**src/rtl/hazard_pkg.sv**
```systemverilog
// Shared constants for the hazard scoreboard: default widths, Tuse/Tnew codes
// and the post-ID stage encoding used by the forwarding selects.
package hazard_pkg;

   localparam int unsigned AW_DEF = 5;
   localparam int unsigned TW_DEF = 2;

   // Tuse / Tnew codes
   localparam logic [TW_DEF-1:0] T_BRANCH = 2'd0;
   localparam logic [TW_DEF-1:0] T_ALU    = 2'd1;
   localparam logic [TW_DEF-1:0] T_STORE  = 2'd2;
   localparam logic [TW_DEF-1:0] T_NONE   = 2'd3;
   localparam logic [TW_DEF-1:0] T_LOAD   = 2'd2;

   // Forwarding select / stage encoding
   localparam logic [TW_DEF-1:0] STG_RF = 2'd0;
   localparam logic [TW_DEF-1:0] STG_EX = 2'd1;
   localparam logic [TW_DEF-1:0] STG_MA = 2'd2;
   localparam logic [TW_DEF-1:0] STG_WB = 2'd3;

   // Counter width able to hold the larger busy count plus the start cycle.
   function automatic int unsigned md_cw(input int unsigned mult_cyc,
                                         input int unsigned div_cyc);
      int unsigned mx;
      mx = (mult_cyc > div_cyc) ? mult_cyc : div_cyc;
      return $clog2(mx + 2);
   endfunction

endpackage

```
**src/rtl/hazard_scoreboard_md_busy_ctr.sv**
```systemverilog
// HI/LO busy counter: loads the operation length on a mult/div start and
// counts down to zero; busy while non-zero.
module md_busy_ctr
   import hazard_pkg::*;
#(
   parameter int unsigned MULT_CYC = 5,
   parameter int unsigned DIV_CYC  = 10,
   parameter int unsigned CW       = 4
) (
   input  logic clk,
   input  logic reset,
   input  logic start_i,
   input  logic div_i,
   output logic busy_o
);

   logic [CW-1:0] cnt_q, cnt_d;

   // Next count: reload on start (+1 covers the start cycle), else count down.
   always_comb begin
      cnt_d = cnt_q;
      if (start_i) begin
         cnt_d = div_i ? CW'(DIV_CYC + 1) : CW'(MULT_CYC + 1);
      end else if (cnt_q != '0) begin
         cnt_d = cnt_q - 1'b1;
      end
   end

   // Count register with synchronous reset.
   always_ff @(posedge clk) begin
      if (reset) cnt_q <= '0;
      else       cnt_q <= cnt_d;
   end

   assign busy_o = (cnt_q != '0);

endmodule

```
**src/rtl/hazard_scoreboard.sv**
```systemverilog
// ID-stage hazard unit: per-register countdown scoreboard for stall and
// forwarding decisions, plus a HI/LO busy interlock for mult/div.
module hazard_scoreboard
   import hazard_pkg::*;
#(
   parameter int unsigned NREG     = 32,
   parameter int unsigned AW       = AW_DEF,
   parameter int unsigned DEPTH    = 3,
   parameter int unsigned TW       = TW_DEF,
   parameter int unsigned MULT_CYC = 5,
   parameter int unsigned DIV_CYC  = 10
) (
   input  logic          clk,
   input  logic          reset,
   input  logic          valid_ID,
   input  logic [AW-1:0] rs_ID,
   input  logic [AW-1:0] rt_ID,
   input  logic [TW-1:0] Tuse_rs,
   input  logic [TW-1:0] Tuse_rt,
   input  logic [AW-1:0] A3_ID,
   input  logic [TW-1:0] Tnew_ID,
   input  logic          md_start_ID,
   input  logic          md_div_ID,
   input  logic          md_access_ID,
   output logic          Stall,
   output logic [TW-1:0] fwd_rs_ID,
   output logic [TW-1:0] fwd_rt_ID,
   output logic          md_busy
);

   localparam int unsigned CW = md_cw(MULT_CYC, DIV_CYC);

   logic          issue;
   logic          pend [NREG];
   logic [TW-1:0] rem  [NREG];
   logic [TW-1:0] age  [NREG];
   logic          rs_stall, rt_stall, md_stall;

   assign issue = valid_ID & ~Stall;

   for (genvar r = 0; r < NREG; r++) begin : g_entry
      if (r == 0) begin : g_zero
         // Register 0 is hard-wired zero and never pending.
         assign pend[r] = 1'b0;
         assign rem[r]  = '0;
         assign age[r]  = '0;
      end else begin : g_reg
         logic          pend_q, pend_d;
         logic [TW-1:0] rem_q, rem_d;
         logic [TW-1:0] age_q, age_d;
         logic          load;

         assign load = issue && (A3_ID == AW'(r));

         // Age the entry each cycle; a new producer overrides aging.
         always_comb begin
            pend_d = pend_q;
            rem_d  = rem_q;
            age_d  = age_q;
            if (load) begin
               pend_d = 1'b1;
               rem_d  = Tnew_ID;
               age_d  = TW'(1);
            end else if (pend_q) begin
               rem_d = (rem_q == '0) ? '0 : rem_q - 1'b1;
               if (age_q == TW'(DEPTH)) begin
                  pend_d = 1'b0;
                  age_d  = '0;
               end else begin
                  age_d = age_q + 1'b1;
               end
            end
         end

         // Entry state with synchronous reset.
         always_ff @(posedge clk) begin
            if (reset) begin
               pend_q <= 1'b0;
               rem_q  <= '0;
               age_q  <= '0;
            end else begin
               pend_q <= pend_d;
               rem_q  <= rem_d;
               age_q  <= age_d;
            end
         end

         assign pend[r] = pend_q;
         assign rem[r]  = rem_q;
         assign age[r]  = age_q;
      end
   end

   md_busy_ctr #(
      .MULT_CYC (MULT_CYC),
      .DIV_CYC  (DIV_CYC),
      .CW       (CW)
   ) u_md_busy_ctr (
      .clk     (clk),
      .reset   (reset),
      .start_i (issue & md_start_ID),
      .div_i   (md_div_ID),
      .busy_o  (md_busy)
   );

   // Stall and forwarding decode from the pre-issue scoreboard state.
   always_comb begin
      rs_stall  = pend[rs_ID] && (rs_ID != '0) && (rem[rs_ID] > Tuse_rs);
      rt_stall  = pend[rt_ID] && (rt_ID != '0) && (rem[rt_ID] > Tuse_rt);
      md_stall  = md_access_ID && md_busy;
      Stall     = valid_ID && (rs_stall || rt_stall || md_stall);
      fwd_rs_ID = TW'(STG_RF);
      fwd_rt_ID = TW'(STG_RF);
      if (pend[rs_ID] && (rs_ID != '0) && (rem[rs_ID] == '0)) fwd_rs_ID = age[rs_ID];
      if (pend[rt_ID] && (rt_ID != '0) && (rem[rt_ID] == '0)) fwd_rt_ID = age[rt_ID];
   end

endmodule

```
**config.mk**
```make
export PLATFORM = asap7
export DESIGN_NAME = hazard_scoreboard
export DESIGN_NICKNAME = d
export VERILOG_FILES = /design/src/rtl/hazard_pkg.sv /design/src/rtl/hazard_scoreboard_md_busy_ctr.sv /design/src/rtl/hazard_scoreboard.sv
export SDC_FILE = /design/constraint.sdc
export NUM_CORES = 1
export LEC_CHECK = 0
export BUFFER_PORTS_ARGS = -buffer_cell BUFx4_ASAP7_75t_R
export CAP_MARGIN = 20
export CORE_UTILIZATION = 40
export CORNER = BC
export CTS_BUF_LIST = BUFx8_ASAP7_75t_R
export DETAILED_ROUTE_END_ITERATION = 12
export PLACE_DENSITY_LB_ADDON = 0.12
export SKIP_LAST_GASP = 1
export SYNTH_ARGS = -nofsm -noshare
export SYNTH_HDL_FRONTEND = slang
export SYNTH_HIERARCHICAL = 1
export SYNTH_MINIMUM_KEEP_SIZE = 0
export SYNTH_SLANG_ARGS = --single-unit
```
**constraint.sdc**
```tcl
# times in ps, capacitances in fF
create_clock -name clk -period 380 [get_ports clk]
set_input_delay 38 -clock clk [delete_from_list [all_inputs] [get_ports clk]]
set_output_delay 38 -clock clk [all_outputs]
set_load 2 [all_outputs]
```
==> out/results.ini, run 1 <==
[synth]
synth_cell_types = 34
ys.flop_type = DFFHQNx1
synth_area_leaders = DFFHQNx1 27%, OA211x2 11%, AO21x1 6.9%, NAND2x1 6.4%, AND4x1 5.6%
yosysMostFrequentCell = DFFHQNx1
synth_common_cells = 159 x DFFHQNx1, 156 x OA211x2, 147 x INVx1
synth.avg_cell_area_um2 = 0.119
ys_async_sr_fraction = 0
synth_nets = 1472
yosys_warnings = 33
syn-cell-area_um2 = 172
yosysSeqAreaShare = 0.270
ys_seq_elements = 159
synth.largest_area_cell = DFFHQNx1
yosysTopAreaCellShare = 0.270
syn_inst = 1445

[drt]
vias = 13300
wl_per_cell_um = 2.91
final_antenna_net_count = 0
drcViolationCount = 0
drtPass1Iterations = 4
vias_per_cell = 8.48
detail_route.wirelength_um = 4550
drt_iter0_markers = 450

[placed_design]
gp_congestion = 0.624
dp.cells = 1530
hpwl_um = 3330
place_area_um2 = 173
port_buffers = 32

[setup_path]
r2r_slack_ps = 47
cpPeakStageDelay_ps = 62
startpoint_type = flip-flop
crit_top_cell = AO221x1
cp_top_family = compound AO/OA/AOI/OAI gates
slowest_stage = DFFHQNx1
critPathArrivalTime_ps = 329
cp.depth = 10
path_class = flip-flop to output pin
crit_required_ps = 342
r2r.worst_path.cells = 11
critPathBufInv = 2
critPathMaxFanout = 13
cp-end-kind = output pin
path_cells = NAND2x1 -> OA211x2 -> AOI211x1 -> AO221x1 -> AO221x1 -> AND4x1 -> OA31x2 -> BUFx4f -> NOR2x1 -> BUFx4

[die]
fp.dieW_um = 22.7
fp-row-count = 76
io_pins = 33
dieArea_um2 = 517
start_util = 0.405
core_um2 = 424
die_h_um = 22.7

[cts]
post_cts_resized = 0
numClockSinks = 159
numCtsBuffers = 17
hold_buffers = 0
worstSkewPairLatency_ps = 55
cts_root_buffer = BUFx8
clkTransAtPathRegs_ps = 15
cts_buffer_depth = 2
tritoncts = built
htree_levels = 4
cts_setup_buffers = 0

[power]
combPwrFrac = 0.214
power_leakage_nw = 121
vdd_drop_max_v = 0.00398
pwr-share-seq = 0.437
p_per_area_nw_per_um2 = 8430
net-switching-power_mw = 0.508
swShare = 0.337
internal-power_mw = 1.00
power.total_mw = 1.51
p_clk_frac = 0.349

[grt]
grt.overflow.total = 0
grt_pass1_wl_um = 6660
grt_max_degree = 63
grt_pass1_vias = 11200
grtUsageTotal = 0.107

[timing]
max_freq_ghz = 2.73
skew_ps = 6.28
drv_slew = 0
slew_headroom = 0.319
holdWs_ps = 9.35
min_period_ps = 367
fin_tns_setup_ps = 0
max_slew.worst_pin.slew_ps = 218
hold_viol = 0
rsz0062_at_grt = false
setup_viol_count_final = 0
period_share = 0.965

[cells_and_area]
drive_gt1_frac = 0.316
antenna_cells = 0
nNetsFinal = 1424
final_cell_count_no_fill = 1562
area_growth_pct = 4.08
nFillCells = 2206
design_area_um2 = 179

[worst_hold_path]
hold_depth = 3
hp-class = primary input to flip-flop

[outcome]
status = completed

[run]
drv_cap = 0

==> metal layers <==
| metal | wire [µm] | GRT usage | part of all wire |
|---|---|---|---|
| M5 | 57 | 0.0191 | 0.013 |
| M3 | 2090 | 0.199 | 0.46 |
| M6 | 0 | 0 | 0 |
| M2 | 2030 | 0.273 | 0.45 |
| M7 | 0 | 0 | 0 |
| M4 | 378 | 0.0335 | 0.083 |
==> kinds of logic after synthesis <==
family	count (synthesis)	share of synthesized area
simple gates	473	0.278
compound gates	490	0.320
flops	159	0.270
buf+inv	292	0.104
xor+xnor	31	0.0289
==> cell usage in the layout, fill, tap and decap left out, drive strengths merged, types with 2 or more instances in the layout <==
cell type,netlist,final
INV,149,159
DFFHQN,159,159
OA211,156,156
AO21,135,135
NAND2,125,125
AND4,96,96
BUF,143,93
OR3,66,66
AND3,63,63
AOI21,62,62
AND2,58,58
OAI21,55,55
OA21,38,38
NAND3,32,32
XNOR2,30,30
NOR2,29,29
AOI211,18,18
AO221,17,17
CKINVDC,0,5
OA221,4,4
OR2,3,3
OA31,2,2
==> flip-flops by register name (all words and copies together) (netlist names) <==
signal                count
g_entry.g_reg.age_q      62
g_entry.g_reg.pend_q     31
g_entry.g_reg.rem_q      62
u_md_busy_ctr/cnt_q       4
==> final cells by class <==
type,instances,area (µm²),area share
Inverter,149,6.58,0.0367
Clock inverter,15,2.60,0.0145
Multi-Input combinational cell,994,108,0.602
Timing Repair Buffer,76,7.96,0.0445
Sequential cell,159,46.7,0.261
Clock buffer,17,2.97,0.0166
Tap cell,152,4.43,0.0248
==> power by group through the flow <==
stage	Combinational, mW	Sequential [mW]	Clock (mW)
final	0.323	0.659	0.526
after global routing	0.336	0.659	0.556
after global placement	0.320	0.681	0
after detailed placement	0.321	0.681	0
after CTS	0.321	0.659	0.536
after floorplan	0.283	0.674	0
==> final timing paths <==
check,end,start
hold / removal,u_md_busy_ctr/cnt_q[1]$_SDFFE_PP0P_,reset
setup / recovery,Stall,g_entry[23].g_reg.pend_q$_SDFF_PP0_
setup reg to reg,g_entry[19].g_reg.age_q[1]$_SDFFE_PP0P_,g_entry[24].g_reg.pend_q$_SDFF_PP0_
hold reg to reg,u_md_busy_ctr/cnt_q[3]$_SDFFE_PP0P_,u_md_busy_ctr/cnt_q[3]$_SDFFE_PP0P_
==> worst min-delay path, cell delays in order <==
cell and delay, ps:
BUFx4 17, INVx1 7, OA21x2 12
==> through the flow <==
stage          utilization  setup WS, ps
2_1_floorplan            -          50.5
3_3_place_gp         0.408          21.0
3_5_place_dp         0.408          19.9
4_1_cts              0.421          1.36
5_1_grt              0.422         0.470
6_report             0.422          13.4
No activity file was read; power rests on OpenSTA's default activity.
==> inputs of run 2 (changes only) <==
- CORE_ASPECT_RATIO: not set -> 1.4
==> out/results.ini, run 2 (same netlist as run 1, synthesis figures left out) <==
[outcome]
status = completed

[drt]
drcViolationCount = 0
final_antenna_net_count = 0
vias = 12900
m2_length_um = 1640
detail_route.wirelength_um = 4560
vias_per_cell = 8.16
wl_m4_um = 261
drt_iter0_markers = 437
m3WireLength_um = 2560
highest_layer = M5
drtPass1Iterations = 4
wl_per_cell_um = 2.87

[run]
drv_cap = 0

[placed_design]
port_buffers = 32
dp.cells = 1548
hpwl_um = 3400
place_ws_ps = 10.7
gp_congestion = 0.613

[die]
dieArea_um2 = 518
io_pins = 33
die_h_um = 26.5
fp.dieW_um = 19.5
fp-row-count = 90
core_um2 = 425
start_util = 0.404

[setup_path]
cp-end-kind = output pin
critPathMaxFanout = 24
slowest_stage = DFFHQNx1
crit_required_ps = 342
startpoint_type = flip-flop
crit_top_cell = AO221x1
critPathArrivalTime_ps = 331
path_cells = INVx1 -> OA211x2 -> OAI21x1 -> AO221x1 -> AO221x1 -> AND4x1 -> OA31x2 -> BUFx12f -> NOR2x1 -> BUFx4
cpPeakStageDelay_ps = 50
path_class = flip-flop to output pin

[grt]
grt_max_degree = 96
grt_pass1_wl_um = 6700
grt.overflow.total = 0
grtUsageTotal = 0.106
grt_pass1_vias = 11600

[cts]
cts_buffer_depth = 2
numCtsBuffers = 17
tritoncts = built
cts_root_buffer = BUFx8
clkTransAtPathRegs_ps = 14
worstSkewPairLatency_ps = 53
htree_levels = 4
hold_buffers = 0
numClockSinks = 159

[timing]
slew_headroom = 0.399
setup_ws_ps = 10.9
max_slew.worst_pin.slew_ps = 192
min_period_ps = 369
fin_tns_setup_ps = 0
rsz0062_at_grt = false
max_freq_ghz = 2.71
hold_viol = 0
period_share = 0.971
drv_slew = 0
skew_ps = 5.29
setup_viol_count_final = 0

[power]
vdd_drop_max_v = 0.00312
power_leakage_nw = 121
p_per_area_nw_per_um2 = 8270
power.total_mw = 1.47

[cells_and_area]
antenna_cells = 0
drive_gt1_frac = 0.310
final_util = 0.419
nNetsFinal = 1419
largest_registers = g_entry.g_reg.age_q: 62 flops, g_entry.g_reg.rem_q: 62 flops, g_entry.g_reg.pend_q: 31 flops
final_cell_count_no_fill = 1585
layout_commonest_cell = OA211x2
area_growth_pct = 3.59
final_cell_mix = 156 x OA211x2, 149 x INVx1, 142 x DFFHQNx1

[worst_hold_path]
hp-class = primary input to flip-flop

==> run 2: changes by cell type in the layout (fill, tap and decap cells not counted), sizes merged <==
cell     change
CKINVDC      -5
INV          +3
BUF          -3
==> run 2: layer usage <==
layer | vias to the layer above | GRT usage
M1 | 5000 | -
M2 | 7292 | 0.217
M3 | 596 | 0.249
M4 | 53 | 0.0175
M5 | 0 | 0.0219
M6 | 0 | 0
M7 | - | 0
==> run 2: layout make-up <==
| cell class | count | area [µm²] |
|---|---|---|
| fillers | 2223 | 247 |
| inverters | 149 | 6.59 |
| repair buffers | 71 | 7.67 |
| clock buffers | 19 | 3.32 |
| well taps | 180 | 5.25 |
| flip-flops and latches | 159 | 46.6 |
| clock inverters | 13 | 0.904 |
| multi-input cells | 994 | 108 |
==> run 2: worst max-delay path, delay by kind of cell, from the launching register on <==
| kind | cells | cell delay, ps |
|---|---|---|
| DFF | 1 | 50 |
| and+or+nand+nor | 2 | 32 |
| AOI/OAI and AO/OA | 5 | 124 |
| buffers and inverters | 3 | 65 |
==> run 2: timing repair <==
item                                    in CTS  in global routing
endpoints found under the setup margin       1                  1
setup buffers                                1                  4
resized for setup                            7                 13
==> run 2: worst paths after layout <==
path                                                               from                                     end  slack [ps]  cells past startpoint
worst max register to register      g_entry[24].g_reg.pend_q$_SDFF_PP0_  g_entry[8].g_reg.age_q[1]$_SDFFE_PP0P_          34                     11
worst max-delay path                g_entry[16].g_reg.pend_q$_SDFF_PP0_                                   Stall          11                     10
worst min-delay path                                          md_div_ID     u_md_busy_ctr/cnt_q[3]$_SDFFE_PP0P_          13                      3
worst min register to register  g_entry[21].g_reg.age_q[1]$_SDFFE_PP0P_     g_entry[21].g_reg.pend_q$_SDFF_PP0_          54                      2
==> run 2: power by group <==
group / internal (mW) / leakage [nW] / switching (mW)
logic: 0.122 / 90.2 / 0.202
clock network: 0.240 / 3.48 / 0.250
registers: 0.646 / 27.0 / 0.0143
total: 1.01 / 121 / 0.466
==> run 2: through the flow <==
step	hold slack (ps)	area, µm²
2_1_floorplan	32.7	172
3_3_place_gp	54.1	173
3_5_place_dp	54.1	173
4_1_cts	9.80	178
5_1_grt	11.4	178
6_report	13.2	178
==> inputs of run 3 (changes only) <==
- CELL_PAD_IN_SITES_DETAIL_PLACEMENT: not set -> 0
- CELL_PAD_IN_SITES_GLOBAL_PLACEMENT: not set -> 2
- CORE_ASPECT_RATIO: 1.4 -> 1.5
==> out/results.ini, run 3 (same netlist as run 1, synthesis figures left out) <==
[power]
power_leakage_nw = 123
p_per_area_nw_per_um2 = 8310
vdd_drop_max_v = 0.00275
power.total_mw = 1.50

[cells_and_area]
nNetsFinal = 1441
area_growth_pct = 5.25
final_cell_mix = 156 x OA211x2, 145 x INVx1, 139 x DFFHQNx1
antenna_cells = 0
design_area_um2 = 181
drive_gt1_frac = 0.325
multi_input_area_um2 = 108
largest_registers = g_entry.g_reg.age_q: 62 flops, g_entry.g_reg.rem_q: 62 flops, g_entry.g_reg.pend_q: 31 flops
nFillCells = 2251
regArea_um2 = 46.7
layout_commonest_cell = OA211x2

[timing]
min_period_ps = 372
drv_slew = 0
hold_viol = 0
slew_headroom = 0.374
rsz0062_at_grt = false
max_freq_ghz = 2.69
period_share = 0.980
max_slew.worst_pin.slew_ps = 200
fin_tns_setup_ps = 0
setup_viol_count_final = 0
skew_ps = 4.68

[grt]
grt_max_degree = 96
grt_pass1_vias = 11700
grtUsageTotal = 0.110
grt.overflow.total = 0
grt_pass1_wl_um = 6910

[die]
die_h_um = 27.4
core_um2 = 424
fp.dieW_um = 18.9
io_pins = 33
start_util = 0.405
dieArea_um2 = 519
fp-row-count = 93

[drt]
wl_per_cell_um = 2.96
detail_route.wirelength_um = 4780
drcViolationCount = 0
final_antenna_net_count = 0
vias_per_cell = 8.19
vias = 13200
drt_iter0_markers = 352
drtPass1Iterations = 4

[placed_design]
gp_congestion = 0.638
port_buffers = 32
hpwl_um = 3590
place_area_um2 = 175

[setup_path]
startpoint_type = flip-flop
crit_required_ps = 342
critPathArrivalTime_ps = 334
cp-end-kind = output pin
critPathMaxFanout = 24
path_class = flip-flop to output pin

[cts]
clkTransAtPathRegs_ps = 15
tritoncts = built
cts_buffer_depth = 2
cts_root_buffer = BUFx8
numCtsBuffers = 17
worstSkewPairLatency_ps = 53
numClockSinks = 159
htree_levels = 4

[outcome]
status = completed

[run]
drv_cap = 0

[worst_hold_path]
hp-class = primary input to flip-flop

==> run 3: timing repair <==
action / 4_1_cts / 5_1_grt
endpoints found under the setup margin: 1 / 1
gates resized for setup: 2 / 20
hold buffers: 0 / 0
setup buffers: 0 / 11
==> run 3: per-stage QoR <==
step,hold WS [ps],setup slack [ps],util,cells
4_1_cts,10.0,0.0550,0.424,1602
3_5_place_dp,51.3,11.8,0.412,1570
2_1_floorplan,32.7,50.5,-,1445
3_3_place_gp,50.9,13.9,0.412,1570
5_1_grt,11.3,0.133,0.426,1613
6_report,13.4,7.76,0.426,1613
==> run 3: report_power, final <==
group | internal (mW) | leakage, nW | switching, mW | total [mW]
Combinational | 0.127 | 92.5 | 0.205 | 0.332
Sequential | 0.645 | 27.1 | 0.0141 | 0.659
Clock | 0.229 | 3.63 | 0.283 | 0.513
==> run 3: critical path, cell delays in order (launching register included) <==
cell and delay [ps]:
DFFHQNx1 58, INVx1 22, OA211x2 28, OR3x1 21, AND3x1 12, OR3x1 23, NAND2x1 17, OA31x2 35
BUFx6f 26, NOR2x1 11, BUFx4 20
==> run 3: metal layers <==
| metal | global-route usage | wire length, µm | vias to the layer above |
|---|---|---|---|
| M1 | - | - | 5042 |
| M2 | 0.218 | 1760 | 7635 |
| M3 | 0.265 | 2750 | 481 |
| M4 | 0.0175 | 191 | 45 |
| M5 | 0.0208 | 71 | 0 |
| M6 | 0 | 0 | 0 |
| M7 | 0 | 0 | - |
==> run 3: path summary, 6_finish.rpt <==
path | from | end | slack [ps] | cells after the start
hold / removal | md_div_ID | u_md_busy_ctr/cnt_q[3]$_SDFFE_PP0P_ | 13 | 3
setup reg to reg | g_entry[21].g_reg.pend_q$_SDFF_PP0_ | g_entry[14].g_reg.age_q[1]$_SDFFE_PP0P_ | 50 | 11
hold reg to reg | g_entry[6].g_reg.pend_q$_SDFF_PP0_ | g_entry[6].g_reg.pend_q$_SDFF_PP0_ | 50 | 3
setup / recovery | g_entry[25].g_reg.pend_q$_SDFF_PP0_ | Stall | 8 | 10
==> run 3: layout make-up <==
class / count / area share
multi-input cells: 994 / 0.596
flip-flops and latches: 159 / 0.258
repair buffers: 93 / 0.0527
inverters: 149 / 0.0365
well taps: 186 / 0.0300
clock buffers: 17 / 0.0164
clock inverters: 15 / 0.0111
